This run uses the IHP SG13G2 PDK with a modified .lib file. The gates' delay, capacitance and power values were changed, so the results differ from those of the original IHP SG13G2. The other PDK files (.lef, .gds, wire RC) are unchanged.

File: src/rtl/grant_scheduler_pkg.sv
// -----------------------------------------------------------------------------
// grant_scheduler_pkg
// Shared definitions for the round-robin grant scheduler:
//   - state_e     : arbiter FSM states (IDLE, BUSY, RELEASE)
//   - IDX_W/VEC_W : width of the binary grant index and of the request vector
//   - CNT_W       : width of the saturating hold counter
//   - valid_mask  : mask of the requester bits that take part in arbitration
// -----------------------------------------------------------------------------
package grant_scheduler_pkg;

  localparam int IDX_W = 4;
  localparam int VEC_W = 16;
  localparam int CNT_W = 8;

  typedef enum logic [1:0] {
    IDLE    = 2'd0,
    BUSY    = 2'd1,
    RELEASE = 2'd2
  } state_e;

  // Bits 0..n-1 set; requesters at index n and above never compete.
  function automatic logic [VEC_W-1:0] valid_mask(input int n);
    logic [VEC_W-1:0] m;
    m = '0;
    for (int i = 0; i < VEC_W; i++) begin
      if (i < n) m[i] = 1'b1;
    end
    return m;
  endfunction

endpackage

File: src/rtl/grant_scheduler_if.sv
// -----------------------------------------------------------------------------
// grant_scheduler_if
// Request/grant bundle between the requesting blocks and the scheduler.
//   enable    : requester side -> scheduler, allows new grants
//   req       : per-requester request levels
//   done      : single-cycle release pulse from the current owner
//   gnt       : one-hot grant
//   gnt_idx   : binary index of the granted requester
//   gnt_valid : a grant is held
//   timeout   : one-cycle pulse when a grant is force-released
//   hold_cnt  : cycles the current grant has been held (saturating)
// modport master : requester side; modport slave : scheduler side.
// -----------------------------------------------------------------------------
interface grant_scheduler_if;
  import grant_scheduler_pkg::*;

  logic             enable;
  logic [VEC_W-1:0] req;
  logic             done;
  logic [VEC_W-1:0] gnt;
  logic [IDX_W-1:0] gnt_idx;
  logic             gnt_valid;
  logic             timeout;
  logic [CNT_W-1:0] hold_cnt;

  modport master (
    output enable, req, done,
    input  gnt, gnt_idx, gnt_valid, timeout, hold_cnt
  );

  modport slave (
    input  enable, req, done,
    output gnt, gnt_idx, gnt_valid, timeout, hold_cnt
  );

endinterface

File: src/rtl/grant_scheduler_rr_pick.sv
// -----------------------------------------------------------------------------
// grant_scheduler_rr_pick
// Purely combinational rotate-priority picker.
//   req      : raw request vector (bits >= N are masked off here)
//   ptr      : index where the upward search starts (always < N)
//   pick_oh  : one-hot winner, zero when nothing is requested
//   pick_idx : binary index of the winner
//   any      : at least one eligible request
// The masked vector is rotated right by ptr so the search start lands on
// bit 0, the lowest set bit is isolated, and the result is rotated back.
// Rotating over the full 16-bit ring is equivalent to wrapping at N-1
// because every bit at N and above is already cleared by the mask.
// -----------------------------------------------------------------------------
module grant_scheduler_rr_pick
  import grant_scheduler_pkg::*;
#(
  parameter int N = 10
) (
  input  logic [VEC_W-1:0] req,
  input  logic [IDX_W-1:0] ptr,
  output logic [VEC_W-1:0] pick_oh,
  output logic [IDX_W-1:0] pick_idx,
  output logic             any
);

  logic [VEC_W-1:0] masked;
  logic [VEC_W-1:0] rot;
  logic [VEC_W-1:0] low;
  logic [IDX_W-1:0] off;

  assign masked = req & valid_mask(N);
  assign any    = |masked;

  genvar gi;
  generate
    for (gi = 0; gi < VEC_W; gi++) begin : g_rotate
      logic [IDX_W-1:0] src_fwd;
      logic [IDX_W-1:0] src_back;
      // Index arithmetic wraps modulo 16 through the 4-bit width.
      assign src_fwd     = IDX_W'(gi) + ptr;
      assign src_back    = IDX_W'(gi) - ptr;
      assign rot[gi]     = masked[src_fwd];
      assign pick_oh[gi] = low[src_back];
    end
  endgenerate

  // Two's-complement trick isolates the lowest set bit of the rotated vector.
  assign low = rot & (~rot + VEC_W'(1));

  // Descending scan so the final assignment is the lowest set bit.
  always_comb begin
    off = '0;
    for (int i = VEC_W - 1; i >= 0; i--) begin
      if (rot[i]) off = IDX_W'(i);
    end
  end

  assign pick_idx = off + ptr;

endmodule

File: src/rtl/grant_scheduler.sv
// -----------------------------------------------------------------------------
// grant_scheduler
// Round-robin arbiter sharing one 16-way resource between up to N requesters.
// Holds a single registered grant until the owner releases it (done pulse or
// dropping its own req bit) or, when MAX_HOLD is non-zero, until the hold
// limit expires, in which case timeout pulses for one cycle.
// Ports:
//   clk   : system clock, all state changes on the rising edge
//   reset : synchronous, active-high; clears every output on the next edge
//   bus   : grant_scheduler_if.slave (enable/req/done in, grant outputs out)
// Every output comes straight from a flop; no input reaches an output
// combinationally.
// -----------------------------------------------------------------------------
module grant_scheduler
  import grant_scheduler_pkg::*;
#(
  parameter int N        = 10,
  parameter int MAX_HOLD = 64
) (
  input  logic               clk,
  input  logic               reset,
  grant_scheduler_if.slave   bus
);

  state_e           state_q,     state_d;
  logic [IDX_W-1:0] ptr_q,       ptr_d;
  logic [VEC_W-1:0] gnt_q,       gnt_d;
  logic [IDX_W-1:0] gnt_idx_q,   gnt_idx_d;
  logic             gnt_valid_q, gnt_valid_d;
  logic             timeout_q,   timeout_d;
  logic [CNT_W-1:0] hold_cnt_q,  hold_cnt_d;

  logic [VEC_W-1:0] pick_oh;
  logic [IDX_W-1:0] pick_idx;
  logic             pick_any;
  logic             grant_try;
  logic             owner_gone;
  logic             expire;

  grant_scheduler_rr_pick #(
    .N (N)
  ) u_rr_pick (
    .req      (bus.req),
    .ptr      (ptr_q),
    .pick_oh  (pick_oh),
    .pick_idx (pick_idx),
    .any      (pick_any)
  );

  always_comb begin
    state_d     = state_q;
    ptr_d       = ptr_q;
    gnt_d       = gnt_q;
    gnt_idx_d   = gnt_idx_q;
    gnt_valid_d = gnt_valid_q;
    timeout_d   = 1'b0;
    hold_cnt_d  = hold_cnt_q;
    grant_try   = 1'b0;
    owner_gone  = 1'b0;
    expire      = 1'b0;

    case (state_q)
      IDLE: begin
        grant_try = 1'b1;
      end

      BUSY: begin
        hold_cnt_d = (hold_cnt_q == {CNT_W{1'b1}}) ? hold_cnt_q
                                                   : hold_cnt_q + CNT_W'(1);
        // A dropped owner request is an implicit release.
        owner_gone = bus.done || ((bus.req & gnt_q) == '0);
        expire     = (MAX_HOLD != 0) && (int'(hold_cnt_q) == MAX_HOLD - 1);
        if (owner_gone || expire) begin
          state_d     = RELEASE;
          gnt_d       = '0;
          gnt_idx_d   = '0;
          gnt_valid_d = 1'b0;
          hold_cnt_d  = '0;
          // A voluntary release in the expiry cycle is not a timeout.
          timeout_d   = expire && !owner_gone;
          ptr_d       = (gnt_idx_q == IDX_W'(N - 1)) ? '0
                                                     : gnt_idx_q + IDX_W'(1);
        end
      end

      RELEASE: begin
        // The dead cycle is already on the outputs; arbitrating here lets the
        // next grant appear one edge after the release, giving the
        // grant/done/dead three-cycle cadence.
        state_d   = IDLE;
        grant_try = 1'b1;
      end

      default: begin
        state_d = IDLE;
      end
    endcase

    if (grant_try && bus.enable && pick_any) begin
      state_d     = BUSY;
      gnt_d       = pick_oh;
      gnt_idx_d   = pick_idx;
      gnt_valid_d = 1'b1;
      hold_cnt_d  = '0;
    end
  end

  always_ff @(posedge clk) begin
    if (reset) begin
      state_q     <= IDLE;
      ptr_q       <= '0;
      gnt_q       <= '0;
      gnt_idx_q   <= '0;
      gnt_valid_q <= 1'b0;
      timeout_q   <= 1'b0;
      hold_cnt_q  <= '0;
    end else begin
      state_q     <= state_d;
      ptr_q       <= ptr_d;
      gnt_q       <= gnt_d;
      gnt_idx_q   <= gnt_idx_d;
      gnt_valid_q <= gnt_valid_d;
      timeout_q   <= timeout_d;
      hold_cnt_q  <= hold_cnt_d;
    end
  end

  assign bus.gnt       = gnt_q;
  assign bus.gnt_idx   = gnt_idx_q;
  assign bus.gnt_valid = gnt_valid_q;
  assign bus.timeout   = timeout_q;
  assign bus.hold_cnt  = hold_cnt_q;

endmodule
File: src/flat_wrapper.sv
// flat-port wrapper written by rule: the top's interface ports become plain ports
module grant_scheduler_flat import grant_scheduler_pkg::*;
#(
  parameter int N        = 10,
  parameter int MAX_HOLD = 64
)
  (clk, reset, bus_enable, bus_req, bus_done, bus_gnt, bus_gnt_idx, bus_gnt_valid, bus_timeout, bus_hold_cnt);
  grant_scheduler_if bus_i ();
  input  logic clk;
  input  logic reset;
  input wire logic [$bits(bus_i.enable)-1:0] bus_enable;
  input wire logic [$bits(bus_i.req)-1:0] bus_req;
  input wire logic [$bits(bus_i.done)-1:0] bus_done;
  output wire logic [$bits(bus_i.gnt)-1:0] bus_gnt;
  output wire logic [$bits(bus_i.gnt_idx)-1:0] bus_gnt_idx;
  output wire logic [$bits(bus_i.gnt_valid)-1:0] bus_gnt_valid;
  output wire logic [$bits(bus_i.timeout)-1:0] bus_timeout;
  output wire logic [$bits(bus_i.hold_cnt)-1:0] bus_hold_cnt;
  assign bus_i.enable = bus_enable;
  assign bus_i.req = bus_req;
  assign bus_i.done = bus_done;
  assign bus_gnt = bus_i.gnt;
  assign bus_gnt_idx = bus_i.gnt_idx;
  assign bus_gnt_valid = bus_i.gnt_valid;
  assign bus_timeout = bus_i.timeout;
  assign bus_hold_cnt = bus_i.hold_cnt;
  grant_scheduler #(.N(N), .MAX_HOLD(MAX_HOLD)) u_core (.clk(clk), .reset(reset), .bus(bus_i));
endmodule
File: config.mk
export PLATFORM = ihp-sg13g2
export DESIGN_NAME = grant_scheduler_flat
export DESIGN_NICKNAME = d
export VERILOG_FILES = /design/src/rtl/grant_scheduler_pkg.sv /design/src/rtl/grant_scheduler_if.sv /design/src/rtl/grant_scheduler_rr_pick.sv /design/src/rtl/grant_scheduler.sv /design/src/flat_wrapper.sv
export SDC_FILE = /design/constraint.sdc
export NUM_CORES = 1
export LEC_CHECK = 0
export BUFFER_PORTS_ARGS = -buffer_cell sg13g2_buf_2
export CORE_MARGIN = 22
export CORE_UTILIZATION = 50
export CTS_CLUSTER_SIZE = 6
export DETAILED_ROUTE_END_ITERATION = 16
export LIB_FILES = /design/modified/sg13g2_stdcell_typ_1p20V_25C.lib
export PLACE_DENSITY = 0.81
export SLEW_MARGIN = 40
export SYNTH_ARGS = -nofsm -noshare
export SYNTH_HDL_FRONTEND = slang
export SYNTH_SLANG_ARGS = --single-unit
File: constraint.sdc
create_clock -name clk -period 5 [get_ports clk]
set_clock_uncertainty 0.05 [all_clocks]
set_input_delay 0.25 -clock clk [delete_from_list [all_inputs] [get_ports clk]]
set_output_delay 0.25 -clock clk [all_outputs]
set_load 0.01 [all_outputs]
File: ihp-sg13g2_excerpts/config.mk
# From ihp-sg13g2/config.mk (excerpt)
# The design's config.mk overrides what is set with ?=.
export DONT_USE_CELLS += \
sg13g2_lgcp_1 \
sg13g2_sighold \
sg13g2_slgcp_1 \
sg13g2_dfrbp_2
export IO_PLACER_V ?= Metal2
export IO_PLACER_H ?= Metal3
export CORE_MARGIN ?= 17.5
export PLACE_DENSITY ?= 0.65
export MIN_ROUTING_LAYER    ?= Metal2
export MAX_ROUTING_LAYER    ?= Metal5
File: ihp-sg13g2_excerpts/tech.lef
# From ihp-sg13g2/lef/sg13g2_tech.lef (excerpt)
LAYER Metal1
  TYPE ROUTING ;
  DIRECTION HORIZONTAL ;
  PITCH 0.42 ;
  WIDTH 0.16 ;
END Metal1
LAYER Metal2
  TYPE ROUTING ;
  DIRECTION VERTICAL ;
  PITCH 0.48 ;
  WIDTH 0.20 ;
END Metal2
LAYER Metal3
  TYPE ROUTING ;
  DIRECTION HORIZONTAL ;
  PITCH 0.42 ;
  WIDTH 0.20 ;
END Metal3
LAYER Metal4
  TYPE ROUTING ;
  DIRECTION VERTICAL ;
  PITCH 0.48 ;
  WIDTH 0.20 ;
END Metal4
LAYER Metal5
  TYPE ROUTING ;
  DIRECTION HORIZONTAL ;
  PITCH 0.42 ;
  WIDTH 0.20 ;
END Metal5
# From ihp-sg13g2/lef/sg13g2_stdcell.lef (excerpt)
SITE CoreSite
  CLASS CORE ;
  SIZE 0.48 BY 3.78 ;
END CoreSite
File: ihp-sg13g2_excerpts/setRC.tcl
# From ihp-sg13g2/setRC.tcl (excerpt)
# Resistance in kohm and capacitance in pF, per um of wire. Final timing uses extracted values instead.
set_layer_rc -layer Metal2 -resistance 2.53519E-03 -capacitance 1.69121E-04
set_layer_rc -layer Metal3 -resistance 1.54329E-03 -capacitance 1.82832E-04
set_layer_rc -layer Metal4 -resistance 6.31424E-04 -capacitance 1.66454E-04
set_layer_rc -layer Metal5 -resistance 6.84051E-04 -capacitance 8.57431E-05
set_wire_rc -signal -resistance 2.07259E-03 -capacitance 1.73072E-04
set_wire_rc -clock -resistance 2.48603E-03 -capacitance 1.44812E-04
File: ihp-sg13g2_excerpts/modified/cells.lib
/* modified .lib (not the original values) */
/* Excerpt of the modified library that the flow read. Cells: for some kinds of gate, the type with
   the most instances after synthesis (run 1). Some cells of the worst setup path after layout (run
   1) are included. Some of that path's arcs have their delay table, with only the index points near
   the path's slews and loads. Of an arc's conditions, only those that set its delay on the path are
   kept. The other tables are samples, cut to their first index points. Everything else is left out.
   */
/* /design/modified/sg13g2_stdcell_typ_1p20V_25C.lib (modified) */
library (sg13g2_stdcell_typ_1p20V_25C) {
  delay_model : table_lookup;
  capacitive_load_unit (1,pf);
  leakage_power_unit : "1pW";
  time_unit : "1ns";
  voltage_unit : "1V";
  nom_voltage : 1.2;
  power_lut_template (POWER_7x7ds1) {
    variable_1 : input_transition_time;
    variable_2 : total_output_net_capacitance;
  }
  lu_table_template (TIMING_DELAY_7x7ds1) {
    variable_1 : input_net_transition;
    variable_2 : total_output_net_capacitance;
  }
  power_lut_template (passive_POWER_7x1ds1) {
    variable_1 : input_transition_time;
  }
  cell (sg13g2_a21oi_1) {
    area : 9.072;
    cell_leakage_power : 137.372;
    pin (Y) {
      direction : "output";
      function : "!((A1*A2)+B1)";
      internal_power () {
        related_pin : "B1";
        rise_power (POWER_7x7ds1) {
          index_1 ("0.0186, 0.0966");
          index_2 ("0.001, 0.0234, 0.039");
          values ( \
            "0.00207249, 0.002486, 0.00244785", \
            "0.00201756, 0.00225601, 0.0023004" \
          );
        }
      }
    }
    pin (A1) {
      direction : "input";
      capacitance : 0.00226044;
      rise_capacitance : 0.00223944;
      fall_capacitance : 0.00228144;
    }
    pin (A2) {
      direction : "input";
      capacitance : 0.00228712;
      rise_capacitance : 0.00232187;
      fall_capacitance : 0.00225237;
    }
    pin (B1) {
      direction : "input";
      capacitance : 0.00215872;
      rise_capacitance : 0.0022116;
      fall_capacitance : 0.00210584;
    }
  }
  cell (sg13g2_a221oi_1) {
    area : 14.5152;
    pin (Y) {
      direction : "output";
      function : "!((A1*A2)+(B1*B2)+C1)";
      timing () {
        related_pin : "A1";
        timing_sense : negative_unate;
        timing_type : combinational;
        when : "(A2 * B1 * !B2 * !C1)";
        cell_rise (TIMING_DELAY_7x7ds1) {
          index_1 ("0.0186, 0.0966");
          index_2 ("0.0234, 0.039, 0.0648");
          values ( \
            "0.208998, 0.302546, 0.45675", \
            "0.229704, 0.323485, 0.478451" \
          );
        }
      }
    }
    pin (A1) {
      direction : "input";
      capacitance : 0.00222491;
      rise_capacitance : 0.00220594;
      fall_capacitance : 0.00224389;
    }
    pin (A2) {
      direction : "input";
      capacitance : 0.00225185;
      rise_capacitance : 0.00228807;
      fall_capacitance : 0.00221564;
    }
    pin (B1) {
      direction : "input";
      capacitance : 0.0021934;
      rise_capacitance : 0.00218716;
      fall_capacitance : 0.00219964;
    }
    pin (B2) {
      direction : "input";
      capacitance : 0.00226544;
      rise_capacitance : 0.00231394;
      fall_capacitance : 0.00221696;
    }
    pin (C1) {
      direction : "input";
      capacitance : 0.00214193;
      rise_capacitance : 0.00220003;
      fall_capacitance : 0.00208382;
    }
  }
  cell (sg13g2_and2_1) {
    area : 9.072;
    cell_leakage_power : 187.15;
    pin (X) {
      direction : "output";
      function : "(A*B)";
      timing () {
        related_pin : "A";
        timing_sense : positive_unate;
        timing_type : combinational;
        cell_rise (TIMING_DELAY_7x7ds1) {
          index_1 ("0.0186, 0.0966");
          index_2 ("0.001, 0.0234");
          values ( \
            "0.0411044, 0.0837508", \
            "0.0610621, 0.104312" \
          );
        }
      }
    }
    pin (A) {
      direction : "input";
      capacitance : 0.00279682;
      rise_capacitance : 0.00279881;
      fall_capacitance : 0.00279481;
    }
    pin (B) {
      direction : "input";
      capacitance : 0.00278973;
      rise_capacitance : 0.00284845;
      fall_capacitance : 0.00273101;
    }
  }
  cell (sg13g2_buf_1) {
    area : 7.2576;
    cell_leakage_power : 198.571;
    pin (X) {
      direction : "output";
      function : "A";
      timing () {
        related_pin : "A";
        timing_sense : positive_unate;
        timing_type : combinational;
        cell_rise (TIMING_DELAY_7x7ds1) {
          index_1 ("0.0966, 0.174");
          index_2 ("0.001, 0.0234, 0.039, 0.0648");
          values ( \
            "0.0755066, 0.135797, 0.175516, 0.240868", \
            "0.0944471, 0.155409, 0.195052, 0.260514" \
          );
        }
      }
    }
    pin (A) {
      direction : "input";
      capacitance : 0.00228602;
      rise_capacitance : 0.00231566;
      fall_capacitance : 0.00225639;
    }
  }
  cell (sg13g2_dfrbpq_1) {
    area : 48.9888;
    cell_leakage_power : 969.98;
    pin (Q) {
      direction : "output";
      function : "IQ";
      timing () {
        related_pin : "CLK";
        timing_sense : non_unate;
        timing_type : rising_edge;
        cell_rise (TIMING_DELAY_7x7ds1) {
          index_1 ("0.0186, 0.0966");
          index_2 ("0.039, 0.0648");
          values ( \
            "0.267521, 0.340109", \
            "0.306165, 0.378392" \
          );
        }
      }
    }
    pin (CLK) {
      direction : "input";
      capacitance : 0.00307434;
      rise_capacitance : 0.00329598;
      fall_capacitance : 0.00281577;
      internal_power () {
        rise_power (passive_POWER_7x1ds1) {
          index_1 ("0.0186, 0.0966, 0.174");
          values ( \
            "0.00806416, 0.00778216, 0.00780144" \
          );
        }
      }
    }
    pin (D) {
      direction : "input";
      capacitance : 0.00157578;
      rise_capacitance : 0.00156458;
      fall_capacitance : 0.00158699;
    }
    pin (RESET_B) {
      direction : "input";
      capacitance : 0.00564619;
      rise_capacitance : 0.00565721;
      fall_capacitance : 0.005637;
    }
    ff (IQ,IQN) {
      clear : "RESET_B'";
      clocked_on : "CLK";
      next_state : "D";
    }
  }
  cell (sg13g2_inv_1) {
    area : 5.4432;
    cell_leakage_power : 112.776;
    pin (Y) {
      direction : "output";
      function : "!(A)";
      timing () {
        related_pin : "A";
        timing_sense : negative_unate;
        timing_type : combinational;
        cell_rise (TIMING_DELAY_7x7ds1) {
          index_1 ("0.0186, 0.0966");
          index_2 ("0.001, 0.0234, 0.039");
          values ( \
            "0.0222099, 0.0916887, 0.138388", \
            "0.0430201, 0.137569, 0.186129" \
          );
        }
      }
    }
    pin (A) {
      direction : "input";
      capacitance : 0.00235131;
      rise_capacitance : 0.00239374;
      fall_capacitance : 0.00230888;
    }
  }
  cell (sg13g2_mux2_1) {
    area : 18.144;
    cell_leakage_power : 541.946;
    pin (X) {
      direction : "output";
      function : "(!S*A0)+(S*A1)";
      internal_power () {
        related_pin : "S";
        rise_power (POWER_7x7ds1) {
          index_1 ("0.0186, 0.0966, 0.174");
          index_2 ("0.001, 0.0234, 0.039");
          values ( \
            "0.0106198, 0.0110651, 0.0110973", \
            "0.010513, 0.0109357, 0.011004", \
            "0.0104764, 0.0108163, 0.0108884" \
          );
        }
      }
    }
    pin (A0) {
      direction : "input";
      capacitance : 0.00230786;
      rise_capacitance : 0.0023431;
      fall_capacitance : 0.00227261;
    }
    pin (A1) {
      direction : "input";
      capacitance : 0.00239423;
      rise_capacitance : 0.00242933;
      fall_capacitance : 0.00235913;
    }
    pin (S) {
      direction : "input";
      capacitance : 0.00419176;
      rise_capacitance : 0.00423017;
      fall_capacitance : 0.00415334;
    }
  }
  cell (sg13g2_mux4_1) {
    area : 38.1024;
    pin (X) {
      direction : "output";
      function : "(A0*(!S0*!S1))+(A1*(S0*!S1))+(A2*(!S0*S1))+(A3*(S0*S1))";
      timing () {
        related_pin : "A3";
        timing_sense : positive_unate;
        timing_type : combinational;
        cell_fall (TIMING_DELAY_7x7ds1) {
          index_1 ("0.0186, 0.0966");
          index_2 ("0.001, 0.0234");
          values ( \
            "0.109853, 0.161658", \
            "0.129426, 0.18114" \
          );
        }
      }
    }
    pin (A0) {
      direction : "input";
      capacitance : 0.00230939;
      rise_capacitance : 0.00234548;
      fall_capacitance : 0.0022733;
    }
    pin (A1) {
      direction : "input";
      capacitance : 0.00229058;
      rise_capacitance : 0.00232446;
      fall_capacitance : 0.00225672;
    }
    pin (A2) {
      direction : "input";
      capacitance : 0.00230827;
      rise_capacitance : 0.00234292;
      fall_capacitance : 0.00227362;
    }
    pin (A3) {
      direction : "input";
      capacitance : 0.00235953;
      rise_capacitance : 0.00239321;
      fall_capacitance : 0.00232584;
    }
    pin (S0) {
      direction : "input";
      capacitance : 0.00684649;
      rise_capacitance : 0.00815945;
      fall_capacitance : 0.00553353;
    }
    pin (S1) {
      direction : "input";
      capacitance : 0.00416498;
      rise_capacitance : 0.00421084;
      fall_capacitance : 0.00411912;
    }
  }
  cell (sg13g2_nand2_1) {
    area : 7.2576;
    cell_leakage_power : 116.181;
    pin (Y) {
      direction : "output";
      function : "!(A*B)";
    }
    pin (A) {
      direction : "input";
      capacitance : 0.00245304;
      rise_capacitance : 0.00248849;
      fall_capacitance : 0.00241759;
    }
    pin (B) {
      direction : "input";
      capacitance : 0.0025314;
      rise_capacitance : 0.00263163;
      fall_capacitance : 0.00243117;
    }
  }
  cell (sg13g2_nand3_1) {
    area : 9.072;
    pin (Y) {
      direction : "output";
      function : "!(A*B*C)";
      timing () {
        related_pin : "C";
        timing_sense : negative_unate;
        timing_type : combinational;
        cell_fall (TIMING_DELAY_7x7ds1) {
          index_1 ("0.0186, 0.0966, 0.174");
          index_2 ("0.001, 0.0234");
          values ( \
            "0.0542935, 0.182887", \
            "0.0787483, 0.212575", \
            "0.0948945, 0.237674" \
          );
        }
      }
    }
    pin (A) {
      direction : "input";
      capacitance : 0.0024478;
      rise_capacitance : 0.00247838;
      fall_capacitance : 0.00241723;
    }
    pin (B) {
      direction : "input";
      capacitance : 0.00255807;
      rise_capacitance : 0.00264767;
      fall_capacitance : 0.00246846;
    }
    pin (C) {
      direction : "input";
      capacitance : 0.00253229;
      rise_capacitance : 0.00263521;
      fall_capacitance : 0.00242938;
    }
  }
  cell (sg13g2_nor2_1) {
    area : 7.2576;
    cell_leakage_power : 92.8743;
    pin (Y) {
      direction : "output";
      function : "!(A+B)";
    }
    pin (A) {
      direction : "input";
      capacitance : 0.00322312;
      rise_capacitance : 0.00319291;
      fall_capacitance : 0.00325333;
    }
    pin (B) {
      direction : "input";
      capacitance : 0.0030942;
      rise_capacitance : 0.00317234;
      fall_capacitance : 0.00301606;
    }
  }
  cell (sg13g2_nor4_2) {
    area : 21.7728;
    pin (Y) {
      direction : "output";
      function : "!(A+B+C+D)";
      timing () {
        related_pin : "A";
        timing_sense : negative_unate;
        timing_type : combinational;
        cell_rise (TIMING_DELAY_7x7ds1) {
          index_1 ("0.3294, 0.6408, 1.263");
          index_2 ("0.001, 0.0468, 0.078");
          values ( \
            "0.109081, 0.288904, 0.404136", \
            "0.125386, 0.324664, 0.443575", \
            "0.140513, 0.378938, 0.507781" \
          );
        }
      }
    }
    pin (A) {
      direction : "input";
      capacitance : 0.00610441;
      rise_capacitance : 0.00603389;
      fall_capacitance : 0.00617492;
    }
    pin (B) {
      direction : "input";
      capacitance : 0.00606019;
      rise_capacitance : 0.0060418;
      fall_capacitance : 0.00607857;
    }
    pin (C) {
      direction : "input";
      capacitance : 0.00601238;
      rise_capacitance : 0.00604216;
      fall_capacitance : 0.00598261;
    }
    pin (D) {
      direction : "input";
      capacitance : 0.00586601;
      rise_capacitance : 0.0060618;
      fall_capacitance : 0.00567022;
    }
  }
  cell (sg13g2_o21ai_1) {
    area : 9.072;
    cell_leakage_power : 176.03;
    pin (Y) {
      direction : "output";
      function : "!((A1+A2)*B1)";
      timing () {
        related_pin : "A1";
        timing_sense : negative_unate;
        timing_type : combinational;
        cell_rise (TIMING_DELAY_7x7ds1) {
          index_1 ("0.0966, 0.174, 0.3294");
          index_2 ("0.001, 0.0234");
          values ( \
            "0.0743717, 0.199705", \
            "0.0888295, 0.221337", \
            "0.10934, 0.260926" \
          );
        }
      }
    }
    pin (A1) {
      direction : "input";
      capacitance : 0.00313554;
      rise_capacitance : 0.00322169;
      fall_capacitance : 0.0030494;
    }
    pin (A2) {
      direction : "input";
      capacitance : 0.00310676;
      rise_capacitance : 0.00328061;
      fall_capacitance : 0.0029329;
    }
    pin (B1) {
      direction : "input";
      capacitance : 0.00298496;
      rise_capacitance : 0.00306865;
      fall_capacitance : 0.00290127;
    }
  }
  cell (sg13g2_or2_1) {
    area : 9.072;
    cell_leakage_power : 257.365;
    pin (X) {
      direction : "output";
      function : "(A+B)";
    }
    pin (A) {
      direction : "input";
      capacitance : 0.00239469;
      rise_capacitance : 0.00238552;
      fall_capacitance : 0.00240384;
    }
    pin (B) {
      direction : "input";
      capacitance : 0.00222821;
      rise_capacitance : 0.00227849;
      fall_capacitance : 0.00217791;
    }
  }
  cell (sg13g2_or3_1) {
    area : 12.7008;
    pin (X) {
      direction : "output";
      function : "(A+B+C)";
      timing () {
        related_pin : "C";
        timing_sense : positive_unate;
        timing_type : combinational;
        cell_fall (TIMING_DELAY_7x7ds1) {
          index_1 ("0.0186, 0.0966, 0.174");
          index_2 ("0.001, 0.0234");
          values ( \
            "0.101376, 0.168624", \
            "0.127174, 0.195008", \
            "0.147929, 0.216939" \
          );
        }
      }
    }
    pin (A) {
      direction : "input";
      capacitance : 0.0025164;
      rise_capacitance : 0.00252667;
      fall_capacitance : 0.00250615;
    }
    pin (B) {
      direction : "input";
      capacitance : 0.0024518;
      rise_capacitance : 0.00248745;
      fall_capacitance : 0.00241615;
    }
    pin (C) {
      direction : "input";
      capacitance : 0.00233099;
      rise_capacitance : 0.00242441;
      fall_capacitance : 0.00223758;
    }
  }
  cell (sg13g2_tiehi) {
    area : 7.2576;
    cell_leakage_power : 141.681;
    pin (L_HI) {
      direction : "output";
      function : "1";
    }
  }
  cell (sg13g2_xnor2_1) {
    area : 14.5152;
    cell_leakage_power : 257.092;
    pin (Y) {
      direction : "output";
      function : "!(A^B)";
      timing () {
        related_pin : "A";
        timing_sense : non_unate;
        timing_type : combinational;
        cell_rise (TIMING_DELAY_7x7ds1) {
          index_1 ("0.0186, 0.0966, 0.174");
          index_2 ("0.001, 0.0234");
          values ( \
            "0.0620116, 0.212513", \
            "0.0934091, 0.249185", \
            "0.112914, 0.280858" \
          );
        }
      }
    }
    pin (A) {
      direction : "input";
      capacitance : 0.00483474;
      rise_capacitance : 0.00486328;
      fall_capacitance : 0.0048062;
    }
    pin (B) {
      direction : "input";
      capacitance : 0.00437595;
      rise_capacitance : 0.00439426;
      fall_capacitance : 0.00435763;
    }
  }
}
The following results are with the modified .lib, not the original.
Word level (Yosys, flattened, before mapping)
Cells that the tools add are included.
- bits in registers: 36
- input port bits: 20
- logic and storage cells: 205
- output and inout bits: 30
- equality and inequality tests: 9
- reductions and logical operators: 19
- magnitude comparators: 32
- $add $sub $neg: 35
- muxes and demuxes: 96
- bitwise operators: 6
- operators by type and width (kind ; number):
    $lt 4x5->1 const B ; 32
    $bmux 1 s4 ; 32
    $mux 4 ; 20
    $mux 16 ; 3
    $mux 1 ; 37
    $add 4x4->4 const A ; 8
    $and 16x16->16 ; 2
    $sub 4x4->4 const A ; 8
    $add 16x1->16 const B ; 1
    $add 3x4->4 const A ; 4
    $logic_not 16->1 ; 1
    $mux 8 ; 2
    $not 16->16 ; 1
    $sub 3x4->4 const A ; 4
    $reduce_and 2->1 ; 5
    $reduce_or 10->1 ; 1
    $add 2x4->4 const A ; 2
    $add 8x1->8 const B ; 1
    $eq 8x7->1 const B ; 1
    $eq 8x8->1 const B ; 1
    $sub 1x4->4 const A ; 2
    $sub 2x4->4 const A ; 2
    $add 1x4->4 const A ; 1
    $add 4x1->4 const B ; 1
    17 further kinds ; 25

Longest topological paths before layout
Gate-level depths: netlist (run 1).
- depth in word-level cells: 21
- depth in mapped cells: 15
- mapped depth without buffers: 10

By module
From an unflattened synthesis (run 1), not the netlist that was laid out.
- cell total of the unflattened synthesis: 504
- area total of the unflattened synthesis: 6743.3 um^2
- modules (own cells, without submodules) (module ; times used ; cells each ; area each (um^2) ; seq. area each (um^2)):
    grant_scheduler_rr_pick ; 1 ; 301 ; 3508.7 ; 0.0
    grant_scheduler ; 1 ; 203 ; 3234.6 ; 1763.6

Worst setup path before layout (run 1)
Ideal clock, no wire load.
- path kind: flip-flop to flip-flop
- from: reg u_core.ptr_q[1]
- to: reg u_core.gnt_q[4], in the netlist u_core.bus.gnt[4]
- setup time: 0.115 ns
- slack: 3.446 ns
- period minus slack after synthesis: 1.554 ns
- data arrival time: 1.389 ns
- buffers on the path: 3
- data required time: 4.835 ns
- cell stages (with the launch flop): 14
- cell sequence: dfrbpq_1 > buf_16 > mux2_1 > mux4_1 > or3_1 > a221oi_1 > buf_1 > nand3_1 > buf_4 > nor4_2 > nand2b_1 > a221oi_1 > o21ai_1 > a21o_1
- cells in the longest elaborated chain, start to end: 9
- elaborated cells on any way between the ends: 54
- classes of those cells: add/sub (17); mux (35); bitwise (2)
- RTL lines (element ; RTL line ; source):
    from (decl) ; grant_scheduler.sv:26 ; logic [IDX_W-1:0] ptr_q, ptr_d;
    from (signal assigned) ; grant_scheduler.sv:119 ; ptr_q <= ptr_d;
    $add 1x4->4, or another cell as far along ; grant_scheduler_rr_pick.sv:40 ; assign src_fwd = IDX_W'(gi) + ptr;
    $bmux 1 s4 ; grant_scheduler_rr_pick.sv:42 ; assign rot[gi] = masked[src_fwd];
    $mux 1 (not written as such) ; grant_scheduler_rr_pick.sv:42 ;
    $not 16->16 ; grant_scheduler_rr_pick.sv:48 ; assign low = rot & (~rot + VEC_W'(1));
    $add 16x1->16 ; grant_scheduler_rr_pick.sv:48 ;
    $and 16x16->16 ; grant_scheduler_rr_pick.sv:48 ;
    $bmux 1 s4 * ; grant_scheduler_rr_pick.sv:43 ; assign pick_oh[gi] = low[src_back];
    $mux 1 (not written as such) * ; grant_scheduler_rr_pick.sv:43 ;
    $mux 16 * ; grant_scheduler.sv:99 ; if (grant_try && bus.enable && pick_any) begin
    to (signal assigned) ; grant_scheduler.sv:120 ; gnt_q <= gnt_d;
    to (decl) ; grant_scheduler.sv:27 ; logic [VEC_W-1:0] gnt_q, gnt_d;
Every way passes the cells marked *; elsewhere a longest branch is shown, timed or not. The select of a mux whose other input is x is not followed.
A chain may end at the register's enable or synchronous reset.

Worst setup path after layout (run 1)
- from: reg u_core.ptr_q[1]
- to: reg u_core.gnt_q[0], in the netlist u_core.bus.gnt[0]
The elaborated chain is that of the path after synthesis.

Use of the excerpt's cells after synthesis (run 1)
- instances and area (library cell ; number ; total area (um^2)):
    nand2_1 ; 44 ; 319.3
    a21oi_1 ; 43 ; 390.1
    nor2_1 ; 39 ; 283.0
    o21ai_1 ; 36 ; 326.6
    mux2_1 ; 35 ; 635.0
    buf_1 ; 31 ; 225.0
    dfrbpq_1 ; 30 ; 1469.7
    and2_1 ; 28 ; 254.0
    nand3_1 ; 28 ; 254.0
    a221oi_1 ; 14 ; 203.2
    or2_1 ; 13 ; 117.9
    xnor2_1 ; 12 ; 174.2
    inv_1 ; 11 ; 59.9
    mux4_1 ; 7 ; 266.7
    or3_1 ; 5 ; 63.5
    nor4_2 ; 1 ; 21.8
    tiehi ; 1 ; 7.3
    types not in the excerpt (22) ; 141 ; 1615.7
    all cells ; 519 ; 6686.9

Worst setup path after layout (run 1), arc by arc
With extracted wires. A load is pins plus wire; the timer also models wire resistance, so a delay can differ from the table's value at that load.
- path kind: flip-flop to flip-flop
- clock arrival at the launching flip-flop: 0.1912 ns
- arcs (library cell ; pins ; edge in and out ; wire delay to the input (ns) ; slew at the input (ns) ; load capacitance (pF) ; arc delay (ns)):
    dfrbpq_1 ; CLK -> Q ; rise -> rise ; 0.0000 ; 0.0350 ; 0.0393 ; 0.2758
    buf_1 ; A -> X ; rise -> rise ; 0.0012 ; 0.1659 ; 0.0322 ; 0.1755
    buf_1 ; A -> X ; rise -> rise ; 0.0004 ; 0.1251 ; 0.0329 ; 0.1671
    buf_1 ; A -> X ; rise -> rise ; 0.0003 ; 0.1275 ; 0.0419 ; 0.1905
    mux2_1 ; S -> X ; rise -> fall ; 0.0003 ; 0.1600 ; 0.0103 ; 0.1386
    mux4_1 ; A3 -> X ; fall -> fall ; 0.0002 ; 0.0352 ; 0.0147 ; 0.1455
    or3_1 ; C -> X ; fall -> fall ; 0.0003 ; 0.0480 ; 0.0104 ; 0.1394
    a221oi_1 ; A1 -> Y ; fall -> rise ; 0.0001 ; 0.0509 ; 0.0244 ; 0.2237
    nand3_1 ; B -> Y ; rise -> fall ; 0.0003 ; 0.2435 ; 0.0436 ; 0.3846
    nor4_2 ; A -> Y ; fall -> rise ; 0.0003 ; 0.3617 ; 0.0304 ; 0.2270
    nand2_2 ; B -> Y ; rise -> fall ; 0.0008 ; 0.1954 ; 0.0035 ; 0.0765
    nand3_1 ; B -> Y ; fall -> rise ; 0.0000 ; 0.0412 ; 0.0042 ; 0.0450
    nand3_1 ; C -> Y ; rise -> fall ; 0.0000 ; 0.0462 ; 0.0124 ; 0.1293
    o21ai_1 ; A1 -> Y ; fall -> rise ; 0.0002 ; 0.1174 ; 0.0046 ; 0.0988
- data arrival time: 2.6130 ns
- data required time: 5.0126 ns
- slack: 2.3996 ns

The following results are with the modified .lib, not the original.
==> results of run 1 <==
[cells in the mapped netlist]
cell type	instances	area [µm²]
buf_2	12	109
mux4_1	7	267
nor2b_1	17	154
a221oi_1	14	203
o21ai_1	36	327
nand2b_1	17	154
xor2_1	1	14.5
nor4_1	7	76.2
nand4_1	8	87.1
a22oi_1	25	271
mux2_2	1	20.0
inv_2	2	14.5
tiehi	1	7.26
and2_1	28	254
and3_1	7	88.9
nand2_2	1	10.9
nor4_2	1	21.8
a21oi_1	43	390
inv_1	11	59.9
a21o_1	13	165
nor2_1	39	283
buf_8	2	47.2
mux2_1	35	635
buf_4	6	87.1
xnor2_1	12	174
or3_1	5	63.5
tielo	1	7.26
nand3b_1	5	63.5
or4_1	1	14.5
nor3_1	7	63.5
nor2_2	2	21.8
buf_1	31	225
nand3_1	28	254
or2_1	13	118
nand2_1	44	319
buf_16	2	90.7
and4_1	3	43.5
inv_4	1	10.9
dfrbpq_1	30	1470
[power breakdown]
part / internal [W] / switching [W]
sequential: 0.000248 / 0.00000811
combinational: 0.0000888 / 0.000132
clock: 0.0000753 / 0.0000594
[metal layers]
metal | vias to the layer above | share of wire | GRT usage
Metal1 | 1965 | - | -
Metal2 | 1855 | 0.49 | 0.199
Metal3 | 183 | 0.45 | 0.132
Metal4 | 2 | 0.059 | 0.000533
Metal5 | - | 0.00058 | 0
[layout make-up]
cell class,instances,share of cell area
timing repair buffer,72,0.0828
multi-input combinational,420,0.640
tie,36,0.0367
inverter,14,0.0120
clock buffer,11,0.0224
sequential,30,0.206
[stage by stage]
stage | total power [W] | setup slack [ns] | hold WS (ns)
after floorplan | 0.000425 | 3.45 | 0.224
after global placement | 0.000465 | 2.57 | 0.214
after detailed placement | 0.000473 | 2.47 | 0.219
after CTS | 0.000609 | 2.45 | 0.138
after global routing | 0.000644 | 2.24 | 0.141
final | 0.000613 | 2.40 | 0.149
[state kept, by name, indices dropped and copies added (netlist names)]
signal,flops
u_core.ptr_q,4
u_core.bus.hold_cnt,8
u_core.bus.gnt_valid,1
u_core.bus.timeout,1
u_core.bus.gnt_idx,4
u_core.state_q,2
u_core.bus.gnt,10
[logic make-up after synthesis]
| logic type | count (synthesis) | synth area share |
|---|---|---|
| AND/OR/NAND/NOR | 233 | 0.313 |
| AO/OA/AOI/OAI | 131 | 0.203 |
| buffers and inverters | 67 | 0.0963 |
| multiplexers | 43 | 0.138 |
| flip-flops | 30 | 0.220 |
| XOR/XNOR | 13 | 0.0282 |
| other | 2 | 0.00217 |
[worst max-delay path, cell delays in order (launching register included)]
cell and delay, ns:
dfrbpq_1 0.28, buf_1 0.18, buf_1 0.17, buf_1 0.19
mux2_1 0.14, mux4_1 0.15, or3_1 0.14, a221oi_1 0.22
nand3_1 0.38, nor4_2 0.23, nand2_2 0.08, nand3_1 0.04
nand3_1 0.13, o21ai_1 0.10
[worst paths after layout]
kind / start / endpoint / slack (ns) / depth (start not counted)
worst max-delay path: u_core.ptr_q[1] / u_core.bus.gnt[0] / 2.40 / 13
worst min-delay path: reset / u_core.ptr_q[0] / 0.15 / 2
worst max register to register: u_core.ptr_q[1] / u_core.bus.gnt[0] / 2.40 / 13
worst min register to register: u_core.bus.gnt_valid / u_core.bus.gnt_valid / 0.22 / 2
==> summary.txt, run 1 <==
Drt
  – DRT Pass-1 Iters: 5
  – Iteration-0 DRC Markers: around 280
  – Metal2 Wirelength: approximately 7600 µm
  – Metal3 WL: 7060 µm
  – WL per Instance: ~27 µm
  – Via/cell ratio: 6.87
  – Metal4 routed WL: around 920 µm
  – Antenna-violating nets left: 0
  – # DRC: 0
  – DR vias: ~4000
  – Final WL: 15600 µm

CTS
  – Clk Latency, worst-skew pair: 0.19 ns
  – Post-cts sizing count: 0
  – # hold bufs at CTS: 0
  – CTS Root Cell: buf_4
  – Htree depth: 3
  – Clock Path Buffers: 2
  – Clk slew on worst S/H paths: about 0.040 ns
  – Post-CTS setup buffer count: 0
  – CTS buffer count: 9
  – TritonCTS clock tree: built
  – Clk sinks: 30

Logic synthesis
  – Cell variety after synth: 39
  – Synthesized area per cell: 12.9 µm²
  – Seq cells post-synth: 30
  – Post-Syn Instances: 519
  – Total number of yosys warnings: 1
  – Sequential-to-total area share from yosys stat: 0.220
  – Post-Syn Area: 6690 µm²

Placed design
  – Final GP Congestion: 0.555
  – Placed wire-length estimate: 13000 µm
  – IO buf count: 37
  – Placed Cells: 572
  – Placed inst area: 6970 µm²

Setup path
  – Worst EP required: 5.01 ns
  – Setup Crit Path Kind: register to register
  – Max Fanout on Critical Path: 8
  – Critical path arrival: about 2.6 ns
  – Critical Path Source Type: register
  – Worst setup EP type: register

Global routing
  – Remaining Overflow, GRT: 0
  – Initial antenna violation count: 0
  – Maximum number of pins on one net before global-route repair: 9
  – Total track usage: 0.0809
  – Global-route wire length before repair: 24400 µm
  – Vias in the first global route: 3818

Layout
  – Fill cell count: 783
  – Most frequent cells in the layout: 44 x nand2_1, 43 x a21oi_1, 39 x nor2_1
  – Area occupied by multi-input gates: 4560 µm²
  – Fraction of layout cells with a size suffix above 1: 0.0961
  – Fin cells: 583
  – Sequential Area: 1470 µm²
  – Design Area, Final: about 7100 µm²
  – Final nets: 603
  – Synth-to-layout area growth: 6.54%
  – Core Util, Final: 0.545
  – Most common cell after layout, fill and taps aside: nand2_1
  – Ant. Diodes: 0

Timing
  – Slew Limit Fails: 0
  – Hold Vio Cnt, Final: 0
  – Final setup vio count: 0
  – Final Cycle Share: 0.520
  – Rel. slew slack: 0.856
  – Worst-margin pin slew: 0.362 ns
  – Max-fanout violation count: 0
  – Min Tclk post-route: 2.60 ns
  – Achievable frequency: 385 MHz
  – RSZ-0062 raised after global routing: no
  – Setup_tns: 0 ns

Die
  – Num ports: 50
  – Die W: 160 µm
  – Tapcells: 0
  – Die Span Y: around 160 µm
  – Rows: 30
  – Die area: 25500 µm²
  – Core Area: 13100 µm²
  – Initial Util: 0.512

Power and ir drop
  – Lkg Pwr: 895 nW
  – Pwr dens: 86.0 nW/µm²
  – Max IR drop VDD: 1.61 mV

Run status
  – Status: finished, final reports clean

Worst hold path
  – Hold Crit Class: primary input to register

Flow run
  – Maxcap violations: 0
Note: power is estimated with default switching activity, not from simulation.
==> inputs of run 2 (changes only) <==
ABC_AREA = 1   (was default)
PLACE_DENSITY = 0.82   (was 0.81)
clock period = 2.4 ns   (was 5 ns; I/O delays follow)
The following results are with the modified .lib, not the original.
==> summary.txt, run 2 <==
Drt
  – Iteration-0 DRC Markers: 283 (unchanged)
  – Metal3 WL: 5020 µm (-29%)
  – Via/cell ratio: 5.86 (-15%)
  – Highest metal used: Metal5
  – DR vias: 3713 (-7.3%)
  – # DRC: 0 (unchanged)
  – Final WL: 12700 µm (-18%)
  – WL per Instance: 20.1 µm (-25%)
  – Metal4 routed WL: 838 µm (-8.8%)
  – DRT Pass-1 Iters: 5 (unchanged)
  – Metal2 Wirelength: 6870 µm (-9.8%)
  – Antenna-violating nets left: 0 (unchanged)

Logic synthesis
  – Most common cell in the netlist: nor2_1
  – Cell variety after synth: 35 (-10%)
  – Post-Syn Instances: 554 (+6.7%)
  – Sequential-to-total area share from yosys stat: 0.240 (+0.0203)
  – Synthesized area per cell: 11.1 µm² (-14%)
  – Post-Syn Area: 6120 µm² (-8.5%)
  – Top FF cell, synth: dfrbpq_1
  – Seq cells post-synth: 30 (unchanged)
  – Post-synth top cells: 154 x nor2_1, 58 x a21oi_1, 55 x nor3_1, 48 x inv_1, 38 x nand2_1
  – Largest cells by area after synthesis: dfrbpq_1 24%, nor2_1 18%, a21oi_1 8.6%
  – Total number of yosys warnings: 1 (unchanged)
  – Yosys top cell area share: 0.240 (+0.0203)
  – Area leader, netlist: dfrbpq_1

Setup path
  – Critical Path Source Type: register
  – CP delay by family, top: simple AND/OR/NAND/NOR gates
  – Worst path slowest cell: dfrbpq_1
  – Slowest Stage Delay on Critical Path: 0.27 ns (-0.11 ns)
  – Worst setup EP type: register
  – CP Depth: 21 (+8)
  – Setup Crit Path Kind: register to register
  – R2R Path End: u_core.bus.gnt[2]
  – Worst EP required: 2.42 ns (-2.59 ns)
  – Critical path arrival: 1.96 ns (-0.65 ns)
  – Max Fanout on Critical Path: 8 (unchanged)
  – FF-to-FF setup slack: 0.46 ns (-1.94 ns)
  – Worst-path cell chain: buf_1 -> nor2_2 -> nor2_2 -> buf_1 -> nor2_2 -> nor3_1 -> nor2_1 -> a22oi_1 -> inv_1 -> nor2_2 -> nand2_2 -> nor2_2 -> inv_4 -> nor3_2 -> nor2_1 -> or2_1 -> a22oi_1 -> nor2_1 -> nor3_1 -> nor2b_1 -> nor2_1
  – CP Buf/Inv Count: 4 (+1)
  – Critical Path Most Common Cell: nor2_2
  – Worst R2R Path Depth: 21 (+8)
  – Startpoint of the worst register-to-register path: u_core.ptr_q[0]

Timing
  – Rel. slew slack: 0.913 (+0.0573)
  – Min Tclk post-route: 1.94 ns (-0.665 ns)
  – Max-fanout violation count: 0 (unchanged)
  – RSZ-0062 raised after global routing: no
  – Worst-margin pin slew: 0.218 ns (-0.144 ns)
  – Setup_tns: 0 ns (unchanged)
  – Final setup vio count: 0 (unchanged)
  – Hold Vio Cnt, Final: 0 (unchanged)
  – Final Cycle Share: 0.806 (+0.286)
  – Worst setup margin: 0.465 ns (-1.94 ns)
  – Hold WS: 0.0202 ns (-0.128 ns)
  – Achievable frequency: 517 MHz (+34%)
  – Slew Limit Fails: 0 (unchanged)

CTS
  – TritonCTS clock tree: built
  – CTS buffer count: 9 (unchanged)
  – CTS Root Cell: buf_4
  – Htree depth: 3 (unchanged)
  – # hold bufs at CTS: 0 (unchanged)
  – Post-cts sizing count: 0 (unchanged)
  – Clk sinks: 30 (unchanged)
  – Post-CTS setup buffer count: 0 (unchanged)
  – Clk Latency, worst-skew pair: 0.19 ns (about the same)
  – Clock Path Buffers: 2 (unchanged)
  – Clk slew on worst S/H paths: 0.04 ns (about the same)

Global routing
  – Maximum number of pins on one net before global-route repair: 9 (unchanged)
  – Global-route wire length before repair: 20800 µm (-15%)
  – Vias in the first global route: 3446 (-9.7%)
  – Initial antenna violation count: 0 (unchanged)
  – Remaining Overflow, GRT: 0 (unchanged)
  – Total track usage: 0.0740 (-0.00686)

Layout
  – Fin cells: 634 (+8.7%)
  – Most frequent cells in the layout: 154 x nor2_1, 58 x a21oi_1, 55 x nor3_1
  – Most common cell after layout, fill and taps aside: nor2_1
  – Ant. Diodes: 0 (unchanged)
  – Fill cell count: 725 (-7.4%)
  – Design Area, Final: 6660 µm² (-6.5%)
  – Synth-to-layout area growth: 8.86%
  – Max reg flops: 10 (unchanged)
  – Fraction of layout cells with a size suffix above 1: 0.166 (+0.0696)
  – Final nets: 654 (+8.5%)

Die
  – Tapcells: 0 (unchanged)
  – Die W: 155 µm (-3.1%)
  – Initial Util: 0.506 (-0.00610)
  – Core Area: 12100 µm² (-7.4%)
  – Die Span Y: 155 µm (-3.1%)
  – Num ports: 50 (unchanged)
  – Rows: 29 (-3.3%)
  – Die area: 23900 µm² (-6.2%)

Power and ir drop
  – Pwr dens: 260 nW/µm² (+200%)
  – Lkg Pwr: 805 nW (-10%)
  – Max IR drop VDD: 3.70 mV (+130%)

Worst hold path
  – Hold endpoint: u_core.ptr_q[2]
  – HP Start: reset
  – Hold Crit Class: primary input to register
  – Worst hold stages: 2 (unchanged)

Run status
  – Status: finished, final reports clean

Placed design
  – Placed inst area: 6500 µm² (-6.6%)
  – IO buf count: 37 (unchanged)
  – Final GP Congestion: 0.484 (-13%)
  – Placed wire-length estimate: 10800 µm (-17%)
  – Placed Cells: 623 (+8.9%)
  – Pre-CTS setup slack: 0.491 ns (-1.98 ns)

Flow run
  – Maxcap violations: 0 (unchanged)
[run 2: cell types whose count changed in the layout (fill, tap and decap cells not counted), moves of 23 or more]
cell,before,now
nor2_1,39,154
nor3_1,7,55
inv_1,11,48
mux2_1,35,2
o21ai_1,36,5
nand3_1,28,5
[run 2: where the power goes]
group          internal, W  switching [W]
registers         0.000541      0.0000313
clock network     0.000157       0.000129
logic             0.000311       0.000560
[run 2: how the worst max path moves through the flow]
stage,to,from,slack [ns]
CTS,u_core.bus.gnt[2],u_core.ptr_q[0],0.48
global placement,u_core.bus.gnt[2],u_core.ptr_q[0],0.56
global route,u_core.bus.gnt[6],u_core.ptr_q[0],0.30
finish,u_core.bus.gnt[2],u_core.ptr_q[0],0.46
floorplan,u_core.bus.gnt[2],u_core.ptr_q[1],0.97
detailed placement,u_core.bus.gnt[2],u_core.ptr_q[0],0.49
[run 2: layer usage]
| metal | GRT usage | vias up |
|---|---|---|
| Metal4 | 0 | 3 |
| Metal3 | 0.101 | 151 |
| Metal1 | - | 1922 |
| Metal5 | 0 | - |
| Metal2 | 0.209 | 1637 |
[run 2: layout make-up]
class,instances,area (µm²),share of cell area
tie,36,261,0.0392
multi-input combinational,436,3870,0.581
sequential,30,1470,0.221
inverter,59,385,0.0577
timing repair buffer,62,517,0.0776
clock buffer,11,160,0.0240
[run 2: metrics by stage]
stage          power [W]   util
2_1_floorplan    0.00126      -
3_3_place_gp     0.00141  0.537
3_5_place_dp     0.00144  0.537
4_1_cts          0.00173  0.551
5_1_grt          0.00187  0.551
6_report         0.00173  0.551
[run 2: cells by family after synthesis]
| kind of cell | Yosys count | share of synthesized area |
|---|---|---|
| AO/OA/AOI/OAI | 87 | 0.142 |
| buffers and inverters | 86 | 0.125 |
| AND/OR/NAND/NOR | 340 | 0.468 |
| other | 2 | 0.00237 |
| flip-flops | 30 | 0.240 |
| multiplexers | 2 | 0.00593 |
| XOR/XNOR | 7 | 0.0166 |
==> inputs of run 3 (changes only) <==
clock period = 1.8 ns   (was 2.4 ns; I/O delays follow)
The following results are with the modified .lib, not the original.
==> summary.txt, run 3 (synthesis gave the netlist of run 2 again) <==
Layout
  – Fin cells: 651 (+2.7%)
  – Synth-to-layout area growth: 12.5%
  – Most frequent cells in the layout: 154 x nor2_1, 57 x a21oi_1, 54 x nor3_1
  – Fraction of layout cells with a size suffix above 1: 0.180 (+0.0141)
  – Max reg flops: 10 (unchanged)
  – Ant. Diodes: 0 (unchanged)
  – Final nets: 671 (+2.6%)
  – Most common cell after layout, fill and taps aside: nor2_1

Timing
  – Max-fanout violation count: 0 (unchanged)
  – Rel. slew slack: 0.926 (+0.0134)
  – Final Cycle Share: 0.934 (+0.128)
  – Hold Vio Cnt, Final: 0 (unchanged)
  – Worst setup margin: 0.118 ns (-0.346 ns)
  – Worst-margin pin slew: 0.184 ns (-0.0336 ns)
  – Min Tclk post-route: 1.68 ns (-0.254 ns)
  – Achievable frequency: 595 MHz (+15%)
  – Final setup vio count: 0 (unchanged)
  – Slew Limit Fails: 0 (unchanged)
  – Setup_tns: 0 ns (unchanged)

Flow run
  – Maxcap violations: 0 (unchanged)

Drt
  – Antenna-violating nets left: 0 (unchanged)
  – DR vias: 3864 (+4.1%)
  – # DRC: 0 (unchanged)
  – DRT Pass-1 Iters: 4 (-1)
  – Via/cell ratio: 5.94 (+1.3%)
  – Final WL: 13600 µm (+6.4%)
  – WL per Instance: 20.8 µm (+3.6%)
  – Iteration-0 DRC Markers: 329 (+16%)

Global routing
  – Metal2 usage: 0.219 (+0.0104)
  – GR Layer Usage Metal3: 0.102 (+0.000881)
  – Vias in the first global route: 3461 (+0.44%)
  – Maximum number of pins on one net before global-route repair: 9 (unchanged)
  – Total track usage: 0.0771 (+0.00314)
  – Global-route wire length before repair: 21300 µm (+2.8%)
  – Initial antenna violation count: 0 (unchanged)
  – Remaining Overflow, GRT: 0 (unchanged)
  – Metal4 Resource Use GR: 0.00290 (+0.00290)
  – Most Crowded Layer GR: Metal2

Placed design
  – Pre-CTS setup slack: 0.0263 ns (-0.464 ns)
  – Final GP Congestion: 0.500 (+3.3%)
  – IO buf count: 37 (unchanged)
  – Placed wire-length estimate: 11200 µm (+3.8%)
  – Placed Cells: 627 (+0.64%)

Setup path
  – Setup Crit Path Kind: register to register
  – Max Fanout on Critical Path: 8 (unchanged)
  – Worst EP required: 1.83 ns (-0.59 ns)
  – Worst setup EP type: register
  – Critical path arrival: 1.71 ns (-0.25 ns)
  – Critical Path Source Type: register

Power and ir drop
  – Lkg Pwr: 782 nW (-2.9%)
  – Pwr dens: 346 nW/µm² (+33%)
  – Max IR drop VDD: 4.55 mV (+23%)

CTS
  – CTS Root Cell: buf_4
  – TritonCTS clock tree: built
  – Clk slew on worst S/H paths: 0.04 ns (about the same)
  – CTS buffer count: 9 (unchanged)
  – Clock Path Buffers: 2 (unchanged)
  – Htree depth: 3 (unchanged)
  – Clk sinks: 30 (unchanged)
  – Clk Latency, worst-skew pair: 0.20 ns (about the same)

Die
  – Die Span Y: 155 µm (unchanged)
  – Num ports: 50 (unchanged)
  – Tapcells: 0 (unchanged)
  – Core Area: 12100 µm² (unchanged)
  – Die W: 155 µm (unchanged)
  – Rows: 29 (unchanged)
  – Initial Util: 0.506 (unchanged)
  – Die area: 23900 µm² (unchanged)

Run status
  – Status: finished, final reports clean

Worst hold path
  – Hold Crit Class: primary input to register
-- run 3: cell types whose count changed in the layout (fill, tap and decap cells not counted), sizes merged --
| cell | change |
|---|---|
| dlygate4sd3 | +1 |
| buf | +16 |
-- run 3: worst paths after layout --
check,cells after the start,from,slack [ns],end
max,20,u_core.ptr_q[1],0.12,u_core.bus.gnt[8]
min reg2reg,2,u_core.bus.hold_cnt[3],0.22,u_core.bus.hold_cnt[3]
max reg2reg,20,u_core.ptr_q[1],0.12,u_core.bus.gnt[8]
min,4,bus_done,0.05,u_core.bus.hold_cnt[5]
-- run 3: power breakdown --
group / internal [W] / switching, W
Clock: 0.000209 / 0.000179
Combinational: 0.000450 / 0.000782
Sequential: 0.000723 / 0.0000399
Total: 0.00138 / 0.00100
-- run 3: what timing repair did --
| action | 4_1_cts | 5_1_grt |
|---|---|---|
| hold endpoints to repair | 4 | 0 |
| gates resized for setup | 0 | 8 |
| setup endpoints to repair | 0 | 11 |
| hold buffers | 1 | 0 |
| setup buffers | 0 | 12 |
-- run 3: layout make-up --
| cell class | instances | area (µm²) |
|---|---|---|
| sequential | 30 | 1480 |
| multi-input combinational | 436 | 3880 |
| timing repair buffer | 79 | 719 |
| fill | 708 | 5220 |
| inverter | 59 | 386 |
| tie | 36 | 261 |
| clock buffer | 11 | 160 |
-- run 3: critical path, stage by stage (launching register included) --
cell	delay, ns
dfrbpq_2	0.24
buf_8	0.10
nor2_2	0.03
nor2_2	0.10
inv_4	0.06
nor3_2	0.06
nor2_1	0.04
a22oi_1	0.10
nor2b_2	0.09
nand2_2	0.10
buf_1	0.09
nor2_1	0.05
nor2_1	0.02
a21oi_1	0.07
nor2_1	0.04
nor3_1	0.09
nor3_1	0.04
nor2_1	0.03
nor2b_1	0.10
nor2b_1	0.03
nor2_1	0.03
-- run 3: through the flow --
stage / power, W / instance area (µm²) / hold WS (ns) / util
after floorplan: 0.00168 / 6370 / 0.162 / -
after global placement: 0.00189 / 6580 / 0.193 / 0.544
final: 0.00238 / 6890 / 0.0523 / 0.569
after global routing: 0.00256 / 6890 / 0.0427 / 0.569
after detailed placement: 0.00194 / 6580 / 0.196 / 0.544
after CTS: 0.00233 / 6760 / 0.0412 / 0.558
-- run 3: metal layers --
| metal | routed length (µm) | share of wire | vias up |
|---|---|---|---|
| Metal1 | - | - | 1961 |
| Metal2 | 7540 | 0.56 | 1687 |
| Metal3 | 5060 | 0.37 | 210 |
| Metal4 | 931 | 0.069 | 6 |
| Metal5 | 19 | 0.0014 | - |
